`src/rtl/disp_arbiter_if.sv`:
```
// disp_arbiter_if: requester request bundle plus the display write bus driven by disp_arbiter.
interface disp_arbiter_if #(parameter int N_REQ = 4);
    logic [N_REQ-1:0]    req;
    logic [3*N_REQ-1:0]  req_sel;
    logic [16*N_REQ-1:0] req_val1;
    logic [16*N_REQ-1:0] req_val2;
    logic [N_REQ-1:0]    req_we1;
    logic [N_REQ-1:0]    req_we2;
    logic [N_REQ-1:0]    ack;
    logic [2:0]          outsel;
    logic [15:0]         outval1;
    logic [15:0]         outval2;
    logic                out_we1;
    logic                out_we2;
    logic                busy;
    modport master (
        output req, req_sel, req_val1, req_val2, req_we1, req_we2,
        input  ack, outsel, outval1, outval2, out_we1, out_we2, busy
    );
    modport slave (
        input  req, req_sel, req_val1, req_val2, req_we1, req_we2,
        output ack, outsel, outval1, outval2, out_we1, out_we2, busy
    );
endinterface

```
`src/rtl/disp_arbiter.sv`:
```
// disp_arbiter: round-robin arbiter serialising requester writes onto the display write port.
module disp_arbiter #(
    parameter int N_REQ = 4,
    parameter int HOLD  = 2
) (
    input logic           clock,
    input logic           reset,
    disp_arbiter_if.slave bus
);
    localparam int PW = $clog2(N_REQ);
    localparam int CW = $clog2(HOLD) + 1;
    typedef enum logic {S_IDLE, S_HOLD} state_t;
    state_t        state;
    logic [CW-1:0] cnt;
    logic [PW-1:0] ptr, win, nxt;
    function automatic logic [PW-1:0] wrap(input int v);
        return PW'(v >= N_REQ ? v - N_REQ : v);
    endfunction
    // Scan downward so the candidate nearest the pointer is the last to overwrite win.
    always_comb begin
        win = ptr;
        for (int k = N_REQ - 1; k >= 0; k--)
            if (bus.req[wrap(int'(ptr) + k)]) win = wrap(int'(ptr) + k);
    end
    assign nxt = wrap(int'(win) + 1);
    always_ff @(posedge clock) begin
        if (reset) begin
            state       <= S_IDLE;
            cnt         <= '0;
            ptr         <= '0;
            bus.ack     <= '0;
            bus.outsel  <= '0;
            bus.outval1 <= '0;
            bus.outval2 <= '0;
            bus.out_we1 <= 1'b0;
            bus.out_we2 <= 1'b0;
            bus.busy    <= 1'b0;
        end else begin
            bus.ack     <= '0;
            bus.out_we1 <= 1'b0;
            bus.out_we2 <= 1'b0;
            if (state == S_IDLE) begin
                if (|bus.req) begin
                    state       <= S_HOLD;
                    cnt         <= CW'(HOLD - 1);
                    ptr         <= nxt;
                    bus.ack     <= N_REQ'(1) << win;
                    bus.outsel  <= bus.req_sel[3*win +: 3];
                    bus.outval1 <= bus.req_val1[16*win +: 16];
                    bus.outval2 <= bus.req_val2[16*win +: 16];
                    bus.out_we1 <= bus.req_we1[win];
                    bus.out_we2 <= bus.req_we2[win];
                    bus.busy    <= 1'b1;
                end
            end else if (cnt == '0) begin
                state    <= S_IDLE;
                bus.busy <= 1'b0;
            end else begin
                cnt <= cnt - 1'b1;
            end
        end
    end
endmodule

```
`src/flat_wrapper.sv`:
```
// flat-port wrapper written by rule: the top's interface ports become plain ports
module disp_arbiter_flat 
#(
    parameter int N_REQ = 4,
    parameter int HOLD  = 2
)
  (clock, reset, bus_req, bus_req_sel, bus_req_val1, bus_req_val2, bus_req_we1, bus_req_we2, bus_ack, bus_outsel, bus_outval1, bus_outval2, bus_out_we1, bus_out_we2, bus_busy);
  disp_arbiter_if #(.N_REQ(N_REQ)) bus_i ();
  input logic clock;
  input logic reset;
  input wire logic [$bits(bus_i.req)-1:0] bus_req;
  input wire logic [$bits(bus_i.req_sel)-1:0] bus_req_sel;
  input wire logic [$bits(bus_i.req_val1)-1:0] bus_req_val1;
  input wire logic [$bits(bus_i.req_val2)-1:0] bus_req_val2;
  input wire logic [$bits(bus_i.req_we1)-1:0] bus_req_we1;
  input wire logic [$bits(bus_i.req_we2)-1:0] bus_req_we2;
  output wire logic [$bits(bus_i.ack)-1:0] bus_ack;
  output wire logic [$bits(bus_i.outsel)-1:0] bus_outsel;
  output wire logic [$bits(bus_i.outval1)-1:0] bus_outval1;
  output wire logic [$bits(bus_i.outval2)-1:0] bus_outval2;
  output wire logic [$bits(bus_i.out_we1)-1:0] bus_out_we1;
  output wire logic [$bits(bus_i.out_we2)-1:0] bus_out_we2;
  output wire logic [$bits(bus_i.busy)-1:0] bus_busy;
  assign bus_i.req = bus_req;
  assign bus_i.req_sel = bus_req_sel;
  assign bus_i.req_val1 = bus_req_val1;
  assign bus_i.req_val2 = bus_req_val2;
  assign bus_i.req_we1 = bus_req_we1;
  assign bus_i.req_we2 = bus_req_we2;
  assign bus_ack = bus_i.ack;
  assign bus_outsel = bus_i.outsel;
  assign bus_outval1 = bus_i.outval1;
  assign bus_outval2 = bus_i.outval2;
  assign bus_out_we1 = bus_i.out_we1;
  assign bus_out_we2 = bus_i.out_we2;
  assign bus_busy = bus_i.busy;
  disp_arbiter #(.N_REQ(N_REQ), .HOLD(HOLD)) u_core (.clock(clock), .reset(reset), .bus(bus_i));
endmodule
```
`config.mk`:
```
export PLATFORM = ihp-sg13g2
export DESIGN_NAME = disp_arbiter_flat
export DESIGN_NICKNAME = d
export VERILOG_FILES = /design/src/rtl/disp_arbiter_if.sv /design/src/rtl/disp_arbiter.sv /design/src/flat_wrapper.sv
export SDC_FILE = /design/constraint.sdc
export NUM_CORES = 1
export LEC_CHECK = 0
export BUFFER_PORTS_ARGS = -buffer_cell sg13g2_buf_2
export CORE_ASPECT_RATIO = 0.8
export CORE_MARGIN = 35
export CORE_UTILIZATION = 42
export DETAILED_ROUTE_END_ITERATION = 10
export HOLD_SLACK_MARGIN = 0.06
export PLACE_DENSITY = 0.79
export SYNTH_ARGS = -nofsm -noshare
export SYNTH_HDL_FRONTEND = slang
export SYNTH_SLANG_ARGS = --single-unit
```
`constraint.sdc`:
```
create_clock -name clock -period 1.6 [get_ports clock]
set_clock_uncertainty 0.2 [all_clocks]
set_input_delay 0.48 -clock clock [delete_from_list [all_inputs] [get_ports clock]]
set_output_delay 0.48 -clock clock [all_outputs]
set_load 0.01 [all_outputs]
```
==> results.py, run 1 <==
metrics = {
    "outcome": {
        "failed_checks": "negative setup slack",
        "status": "finished with violations",
    },
    "worst_setup_path": {
        "crit_type": "input port to flip-flop",
        "cp_num_buf_inv": 4,
        "end_kind": "flip-flop",
        "r2r_slack_ps": 80,
        "cp_data_required_time_ps": 1500,
        "startpoint_type": "input port",
        "critPathCapture": "u_core.bus.outval2[13]$_SDFFE_PP0P_",
        "rr_worst_depth": 9,
        "cp.depth": 10,
        "cpPeakStageDelay_ps": 180,
        "cp_slowest_cell": "a221oi_1",
        "cp_cell_sequence": "buf_16 > nor2b_2 > nand2b_1 > a221oi_1 > buf_2 > buf_8 > buf_16 > mux2_1 > a22oi_1 > nand2_1",
        "r2r-end": "u_core.bus.outval2[13]$_SDFFE_PP0P_",
        "arrival_ps": 1540,
        "cpLargestDelayFamily": "buffers and inverters",
        "startpoint": "bus_req[2]",
        "cpMostUsedCell": "buf_16",
        "critPathMaxFanout": 8,
        "rr_startpoint": "u_core.ptr[0]$_SDFFE_PP0P_",
    },
    "detailed_routing": {
        "first_pass_iters": 4,
        "vias": 3023,
        "viasPerCell": 5.13,
        "post_drt_wl_per_cell_um": 31.5,
        "drc": 0,
        "drtAntennaViolNets": 0,
        "first_iter_violations": 160,
        "finalWirelength_mm": 18.6,
    },
    "power": {
        "cellLeakagePower_nw": 330,
        "finalPower_w": 0.00362,
        "vdd_ir_drop_max_v": 0.00837,
        "power_density_mw_per_mm2": 438,
    },
    "yosys": {
        "avgSynthCellArea_um2": 18.4,
        "synth_xor_xnor_area_share_pct": 0.266,
        "synth.distinct_cells": 23,
        "syn_area_mm2": 0.00545,
        "synthMuxAreaShare_pct": 24.7,
        "yosysWarnings": 1,
        "synth_seq_cells": 47,
        "seq_area_frac_synth_pct": 42.2,
        "synth_compound_area_share_pct": 8.89,
        "synthSimpleGateAreaFrac_pct": 15.0,
        "netlist_instances": 297,
        "synth_comb_area_leader": "multiplexers",
    },
    "die": {
        "die_w_um": 197,
        "pin_count": 196,
        "row_count": 26,
        "start_util_pct": 43.6,
        "core_area_mm2": 0.0125,
        "die_y_um": 172,
        "die-area_mm2": 0.0339,
        "taps": 0,
    },
    "timing": {
        "rsz0062_at_grt": "yes",
        "setup_viol": 20,
        "worstMarginPinSlew_ps": 212,
        "hold_viol": 0,
        "maxSlewViolCount": 0,
        "timing.slew.headroom_pct": 91.5,
        "period_needed_ps": 1640,
        "period_share_pct": 102,
        "max_freq_mhz": 610,
        "setup_ws_ps": -38.6,
        "drv_fanout": 0,
    },
    "final_layout": {
        "syn2layout_area_growth_pct": 51.8,
        "stdcell_area_mm2": 0.00828,
        "n_antenna_cell": 0,
        "drive_gt1_share_pct": 41.8,
        "layout.nets": 744,
    },
    "clock_tree": {
        "clockBufferDepth": 2,
        "cts_root_buf": "buf_4",
        "cts_buffers": 9,
        "cts_sinks": 47,
        "clkTransAtPathRegs_ps": 50,
        "cts-htree-levels": 3,
        "cts_tree": "done",
        "postCtsHoldBufs": 0,
        "clk_latency_ps": 220,
    },
    "job": {
        "maxCapViolations": 0,
    },
    "grt": {
        "grt_pass1_wl_mm": 25.8,
        "grt_pass1_vias": 3319,
        "grtUsageTotal_pct": 7.04,
        "antenna_found_initial": 0,
        "grt_max_degree": 9,
        "grt-ovfl-total": 0,
    },
    "placement": {
        "dpl_cell_area_mm2": 0.00783,
        "dp_hpwl_mm": 16.3,
        "place.gp.congestion": 0.611,
        "port_buffers": 195,
        "pre_cts_slack_ps": -311,
    },
    "worst_hold_path": {
        "hp-class": "flip-flop to flip-flop",
    },
}
## what timing repair did
action                                  in CTS  in global routing
pin swaps                                    3                 10
setup buffers                                4                  2
resized for setup                           10                 14
endpoints found under the setup margin      23                 38
cloned                                       0                  0
## flip-flops by register name, summed over array words and instances, names as in the netlist
register / cells
u_core.bus.out_we1: 1
u_core.state: 1
u_core.bus.out_we2: 1
u_core.bus.outsel: 3
u_core.ptr: 2
u_core.bus.outval2: 16
u_core.bus.outval1: 16
u_core.bus.ack: 4
u_core.bus.busy: 1
u_core.cnt: 2
## cells in the mapped netlist, drive strengths merged
cell type / instances / area share (%)
nor4: 1 / 0.40
or2: 1 / 0.17
nor3: 4 / 0.67
inv: 3 / 0.30
xnor2: 1 / 0.27
mux2: 70 / 23
a21oi: 5 / 0.83
nand3b: 1 / 0.23
nand2: 73 / 9.7
buf: 22 / 8.5
a22oi: 35 / 7.0
dfrbpq: 47 / 42
a221oi: 1 / 0.27
nor2: 10 / 1.3
nand2b: 6 / 1.0
o21ai: 5 / 0.83
tiehi: 1 / 0.13
mux4: 2 / 1.4
and2: 5 / 0.83
nor2b: 4 / 0.67
## cell families (layout without fill, tap and decap cells)
logic type | after synthesis | in the layout
simple gates | 105 | 105
mux | 72 | 72
flops | 47 | 47
compound gates | 46 | 46
buf+inv | 25 | 271
other cells | 1 | 47
xor+xnor | 1 | 1
## worst min-delay path, cell delays in order (launching register included)
cell	delay, ps
dfrbpq_1	200
inv_1	50
nor3_1	40
## per-layer routing
layer	routed length, µm	track usage, %	vias up
Metal3	8700	12.0	30
Metal5	0	0	-
Metal4	186	0	0
Metal1	-	-	1625
Metal2	9690	16.7	1368
## per-stage QoR
step	TNS [ps]	hold slack [ps]	util [%]	instances
floorplan	-867	78.6	-	343
global placement	-8620	94.2	62.7	573
detailed placement	-10480	107	62.7	573
CTS	-37.2	122	64.9	587
global route	-2370	141	66.2	589
finish	-229	123	66.2	589
## where the power goes
part           internal (W)  switching [W]
Sequential          0.00183      0.0000641
Combinational      0.000790       0.000494
Clock              0.000209       0.000241
## how the worst min path moves through the flow
stage / from / cells after the start / slack, ps / endpoint
3_3_place_gp: u_core.cnt[0]$_SDFFE_PP0P_ / 2 / 90 / u_core.cnt[1]$_SDFFE_PP0P_
6_report: u_core.cnt[1]$_SDFFE_PP0P_ / 2 / 120 / u_core.cnt[1]$_SDFFE_PP0P_
3_5_place_dp: u_core.cnt[1]$_SDFFE_PP0P_ / 2 / 110 / u_core.cnt[1]$_SDFFE_PP0P_
5_1_grt: u_core.cnt[1]$_SDFFE_PP0P_ / 2 / 140 / u_core.cnt[1]$_SDFFE_PP0P_
2_1_floorplan: u_core.cnt[1]$_SDFFE_PP0P_ / 2 / 80 / u_core.cnt[1]$_SDFFE_PP0P_
4_1_cts: u_core.cnt[1]$_SDFFE_PP0P_ / 2 / 120 / u_core.cnt[1]$_SDFFE_PP0P_
## final cells by class
cell class / instances / area, µm²
Timing Repair Buffer: 258 / 2810
Tie cell: 47 / 341
Multi-Input combinational cell: 224 / 2670
Clock buffer: 9 / 131
Inverter: 3 / 16.3
Clock inverter: 1 / 5.44
Fill cell: 646 / 4220
Sequential cell: 47 / 2300
## layout by cell type, fill, tap and decap left out
cell type  synthesis  final
nor2_2             0      1
tiehi              1     47
xnor2_1            1      1
a22oi_1           35     35
a21oi_1            5      5
nand3b_1           1      1
a221oi_1           1      1
nor2b_2            0      1
or2_1              1      1
nand2_1           73     73
nor4_2             1      1
inv_1              3      4
buf_2              8    208
buf_1              0     24
mux2_1            70     70
buf_8              7     17
buf_16             4      7
and2_1             5      5
buf_4              3     11
o21ai_1            5      5
nor3_1             4      4
dfrbpq_1          47     47
nor2_1            10      9
mux4_1             2      2
nor2b_1            4      3
nand2b_1           6      6
(Power assumes the default switching activity.)
==> run 2, diff against run 1 <==
--- a/config.mk
+++ b/config.mk
@@ -14,2 +14,3 @@
 export PLACE_DENSITY = 0.79
+export SKIP_CTS_REPAIR_TIMING = 1
 export SYNTH_ARGS = -nofsm -noshare
--- a/constraint.sdc
+++ b/constraint.sdc
@@ -4,2 +4,2 @@
 set_output_delay 0.48 -clock clock [all_outputs]
-set_load 0.01 [all_outputs]
+set_load 0.1 [all_outputs]
==> run 2 against run 1 <==
Compared with the run above: the run still ends with negative setup slack unresolved; via count is 0.89% higher; design area is 0.22% lower; global-route usage is 0.15 points lower.
==> results.py, run 2 (synthesis gave the netlist of run 1 again) <==
metrics = {
    "detailed_routing": {
        "first_pass_iters": 4,
        "drc": 0,
        "post_drt_wl_per_cell_um": 31.2,
        "first_iter_violations": 154,
        "viasPerCell": 5.14,
        "finalWirelength_mm": 18.5,
        "vias": 3050,
        "drtAntennaViolNets": 0,
    },
    "die": {
        "taps": 0,
        "pin_count": 196,
        "die-area_mm2": 0.0339,
        "core_area_mm2": 0.0125,
        "start_util_pct": 43.6,
        "row_count": 26,
        "die_y_um": 172,
        "die_w_um": 197,
    },
    "power": {
        "vdd_ir_drop_max_v": 0.00701,
        "power_density_mw_per_mm2": 501,
        "cellLeakagePower_nw": 331,
    },
    "timing": {
        "maxSlewViolCount": 0,
        "rsz0062_at_grt": "yes",
        "period_share_pct": 102,
        "max_freq_mhz": 613,
        "hold_viol": 0,
        "setup_viol": 17,
        "worstMarginPinSlew_ps": 229,
        "setup_ws_ps": -32.1,
        "drv_fanout": 0,
        "period_needed_ps": 1630,
        "timing.slew.headroom_pct": 90.9,
        "hold_ws_ps": 124,
    },
    "final_layout": {
        "largest_registers": "u_core.bus.outval1 x16, u_core.bus.outval2 x16, u_core.bus.ack x4",
        "final_cell_mix": "buf_2, nand2_1, mux2_1, dfrbpq_1, tiehi",
        "drive_gt1_share_pct": 42.0,
        "layout.nets": 748,
        "n_antenna_cell": 0,
        "mostFrequentLayoutCell": "buf_2",
        "syn2layout_area_growth_pct": 51.4,
    },
    "clock_tree": {
        "clkTransAtPathRegs_ps": 50,
        "cts_sinks": 47,
        "cts_buffers": 9,
        "clk_latency_ps": 220,
        "cts-htree-levels": 3,
        "cts_root_buf": "buf_4",
        "clockBufferDepth": 2,
        "cts_tree": "done",
    },
    "worst_hold_path": {
        "hp-class": "flip-flop to flip-flop",
        "worstHoldStart": "u_core.cnt[0]$_SDFFE_PP0P_",
        "min_path_cells": 2,
        "worst_hold_path.endpoint": "u_core.cnt[1]$_SDFFE_PP0P_",
    },
    "worst_setup_path": {
        "r2r-end": "u_core.bus.outval2[13]$_SDFFE_PP0P_",
        "r2r_slack_ps": 90,
        "cp_data_required_time_ps": 1500,
        "startpoint_type": "input port",
        "rr_startpoint": "u_core.ptr[0]$_SDFFE_PP0P_",
        "end_kind": "flip-flop",
        "arrival_ps": 1540,
        "startpoint": "bus_req[2]",
        "crit_type": "input port to flip-flop",
        "critPathMaxFanout": 8,
        "rr_worst_depth": 9,
    },
    "placement": {
        "place.gp.congestion": 0.611,
        "pre_cts_slack_ps": -311,
        "port_buffers": 195,
        "dp_hpwl_mm": 16.3,
    },
    "grt": {
        "antenna_found_initial": 0,
        "grt-ovfl-total": 0,
        "grt_max_degree": 9,
        "grt_pass1_vias": 3298,
        "grt_pass1_wl_mm": 25.3,
        "grtUsageTotal_pct": 6.89,
    },
    "outcome": {
        "failed_checks": "negative setup slack",
        "status": "finished with violations",
    },
    "job": {
        "maxCapViolations": 0,
    },
}
## run 2: cell count changes in the layout (fill, tap and decap cells not counted), sizes merged
cell / change
buf: +4
## run 2: worst max path at each step
stage | endpoint | slack, ps | cells after the start
after floorplan | u_core.bus.outsel[2]$_SDFFE_PP0P_ | -40 | 9
after global placement | u_core.bus.outval1[7]$_SDFFE_PP0P_ | -250 | 9
after detailed placement | u_core.bus.outval1[11]$_SDFFE_PP0P_ | -310 | 9
after CTS | u_core.bus.outval1[11]$_SDFFE_PP0P_ | -60 | 9
after global routing | u_core.bus.outsel[1]$_SDFFE_PP0P_ | -110 | 10
final | u_core.bus.outval2[13]$_SDFFE_PP0P_ | -30 | 10
## run 2: stage by stage
stage                     TNS (ps)  utilization [%]  power, W  instances  instance area [µm²]
after detailed placement    -10480             62.7   0.00359        573                 7830
final                         -248             66.1   0.00414        593                 8260
after floorplan              -1010                -   0.00317        343                 5790
after global placement       -8620             62.7   0.00355        573                 7830
after CTS                     -572             63.7   0.00404        583                 7970
after global routing         -2370             66.1   0.00431        593                 8260
## run 2: power by group
group / total (W) / internal (W) / switching (W)
Sequential: 0.00189 / 0.00183 / 0.0000646
Combinational: 0.00180 / 0.000778 / 0.00103
Clock: 0.000447 / 0.000209 / 0.000239
Total: 0.00414 / 0.00281 / 0.00133
## run 2: final cells by class
class                      count  area (µm²)
clock inverter                 1        5.44
tie                           47         341
inverter                       3        16.3
clock buffer                   9         131
fill                         638        4240
multi-input combinational    224        2670
timing repair buffer         262        2790
sequential                    47        2300
## run 2: worst max-delay path, cell delays in order
cell      delay, ps
buf_16           60
nor2b_2          80
nand2b_1         80
a221oi_1        180
buf_2           160
buf_8           100
buf_8            90
mux2_1          160
a22oi_1          90
nand2_1          60
## run 2: per-layer routing
metal / vias up / wire, µm / global-route usage (%)
Metal1: 1632 / - / -
Metal2: 1367 / 9490 / 16.1
Metal4: 0 / 288 / 0
Metal3: 51 / 8700 / 11.9
Metal5: - / 0 / 0
==> run 3, diff against run 2 <==
REMOVE_ABC_BUFFERS = 1   (was not set)
==> run 3 against run 2 <==
Compared with the run above: the flow still finishes with violations (negative setup slack); critical path depth unchanged; clock power up 2%; via count down 2.4%; core utilization down 0.10 points; sequential cell count unchanged; first-iteration DRC count down 9.7%; sequential power about the same; setup slack worse by 16 ps; hold slack worse by 13 ps; maximum frequency down 0.95%; die area unchanged; largest power group unchanged.
==> results.py, run 3 (synthesis gave the netlist of run 1 again) <==
metrics = {
    "die": {
        "die-area_mm2": 0.0339,
        "pin_count": 196,
        "core_area_mm2": 0.0125,
        "row_count": 26,
        "die_y_um": 172,
        "start_util_pct": 43.6,
        "taps": 0,
        "die_w_um": 197,
    },
    "grt": {
        "grt_pass1_vias": 3217,
        "grt_max_degree": 9,
        "antenna_found_initial": 0,
        "grt_pass1_wl_mm": 25.2,
        "grt-ovfl-total": 0,
        "grtUsageTotal_pct": 6.94,
    },
    "job": {
        "maxCapViolations": 0,
    },
    "detailed_routing": {
        "dr_wl_metal4_um": 113,
        "drc": 0,
        "first_iter_violations": 139,
        "first_pass_iters": 4,
        "wl_metal3_mm": 9.18,
        "finalWirelength_mm": 18.4,
        "viasPerCell": 5.07,
        "post_drt_wl_per_cell_um": 31.3,
        "vias": 2976,
        "drtAntennaViolNets": 0,
        "route.layer.metal2.wl_mm": 9.07,
    },
    "final_layout": {
        "drive_gt1_share_pct": 42.1,
        "layout.nets": 742,
        "n_antenna_cell": 0,
        "mostFrequentLayoutCell": "buf_2",
        "fin_util_pct": 66.0,
        "final_cell_mix": "buf_2, nand2_1, mux2_1, dfrbpq_1, tiehi",
        "fillerInstances": 639,
        "largest_registers": "u_core.bus.outval1 x16, u_core.bus.outval2 x16, u_core.bus.ack x4",
        "syn2layout_area_growth_pct": 51.2,
    },
    "worst_setup_path": {
        "cp_data_required_time_ps": 1510,
        "startpoint_type": "input port",
        "end_kind": "flip-flop",
        "critPathMaxFanout": 7,
        "arrival_ps": 1560,
        "crit_type": "input port to flip-flop",
    },
    "outcome": {
        "failed_checks": "negative setup slack",
        "status": "finished with violations",
    },
    "clock_tree": {
        "cts_root_buf": "buf_4",
        "clkTransAtPathRegs_ps": 40,
        "cts_tree": "done",
        "clockBufferDepth": 2,
        "cts_sinks": 47,
        "clk_latency_ps": 230,
        "cts_buffers": 9,
        "cts-htree-levels": 3,
    },
    "placement": {
        "place.gp.congestion": 0.623,
        "pre_cts_slack_ps": -313,
        "dp_hpwl_mm": 16.2,
        "port_buffers": 195,
    },
    "timing": {
        "maxSlewViolCount": 0,
        "drv_fanout": 0,
        "setup_viol": 8,
        "setup_ws_ps": -47.8,
        "rsz0062_at_grt": "yes",
        "worstMarginPinSlew_ps": 230,
        "hold_viol": 0,
        "period_share_pct": 103,
        "period_needed_ps": 1650,
        "max_freq_mhz": 607,
        "timing.slew.headroom_pct": 90.8,
    },
    "power": {
        "vdd_ir_drop_max_v": 0.0119,
        "cellLeakagePower_nw": 333,
        "power_density_mw_per_mm2": 502,
    },
    "worst_hold_path": {
        "hp-class": "flip-flop to flip-flop",
    },
}
run 3: cell count changes in the layout (fill, tap and decap cells not counted), sizes merged:
cell,previous run,this run
buf,271,265
run 3: layout make-up:
cell class	instances	area [µm²]	area share (%)
Timing Repair Buffer	256	2770	33.6
Multi-Input combinational cell	224	2680	32.5
Sequential cell	47	2300	27.9
Tie cell	47	341	4.14
Clock buffer	9	131	1.58
Inverter	3	16.3	0.198
Clock inverter	1	5.44	0.0660
run 3: path summary, 6_finish.rpt:
check / from / endpoint / slack [ps] / depth (start not counted)
setup / recovery: bus_req[2] / u_core.bus.outval1[5]$_SDFFE_PP0P_ / -50 / 10
hold / removal: u_core.bus.busy$_SDFFE_PP0P_ / u_core.bus.busy$_SDFFE_PP0P_ / 110 / 2
setup reg to reg: u_core.ptr[0]$_SDFFE_PP0P_ / u_core.bus.outval1[5]$_SDFFE_PP0P_ / 60 / 9
hold reg to reg: u_core.bus.busy$_SDFFE_PP0P_ / u_core.bus.busy$_SDFFE_PP0P_ / 110 / 2
run 3: per-stage QoR:
| step | setup TNS, ps | area, µm² | hold slack [ps] | std cells | power, W |
|---|---|---|---|---|---|
| after floorplan | -155390 | 5330 | 78.6 | 321 | 0.00332 |
| after global placement | -8360 | 7890 | 95.6 | 566 | 0.00358 |
| after detailed placement | -9760 | 7890 | 99.1 | 566 | 0.00362 |
| after CTS | -588 | 8020 | 113 | 576 | 0.00407 |
| after global routing | -2370 | 8250 | 137 | 587 | 0.00430 |
| final | -140 | 8250 | 110 | 587 | 0.00414 |
run 3: per-layer routing:
layer,part of all wire (%),track usage [%],up-vias
Metal5,0,0,-
Metal4,0.62,0,0
Metal3,50,12.7,26
Metal2,49,15.3,1330
Metal1,-,-,1620
run 3: worst max-delay path, cell delays in order:
cell	delay (ps)
buf_16	60
nor2b_2	80
nand2b_1	80
a221oi_1	170
buf_4	190
buf_1	110
buf_8	80
mux2_1	160
a22oi_1	90
nand2_1	60
run 3: power breakdown:
group / internal [W] / switching [W]
registers: 0.00183 / 0.0000659
logic: 0.000769 / 0.00102
clock network: 0.000209 / 0.000249
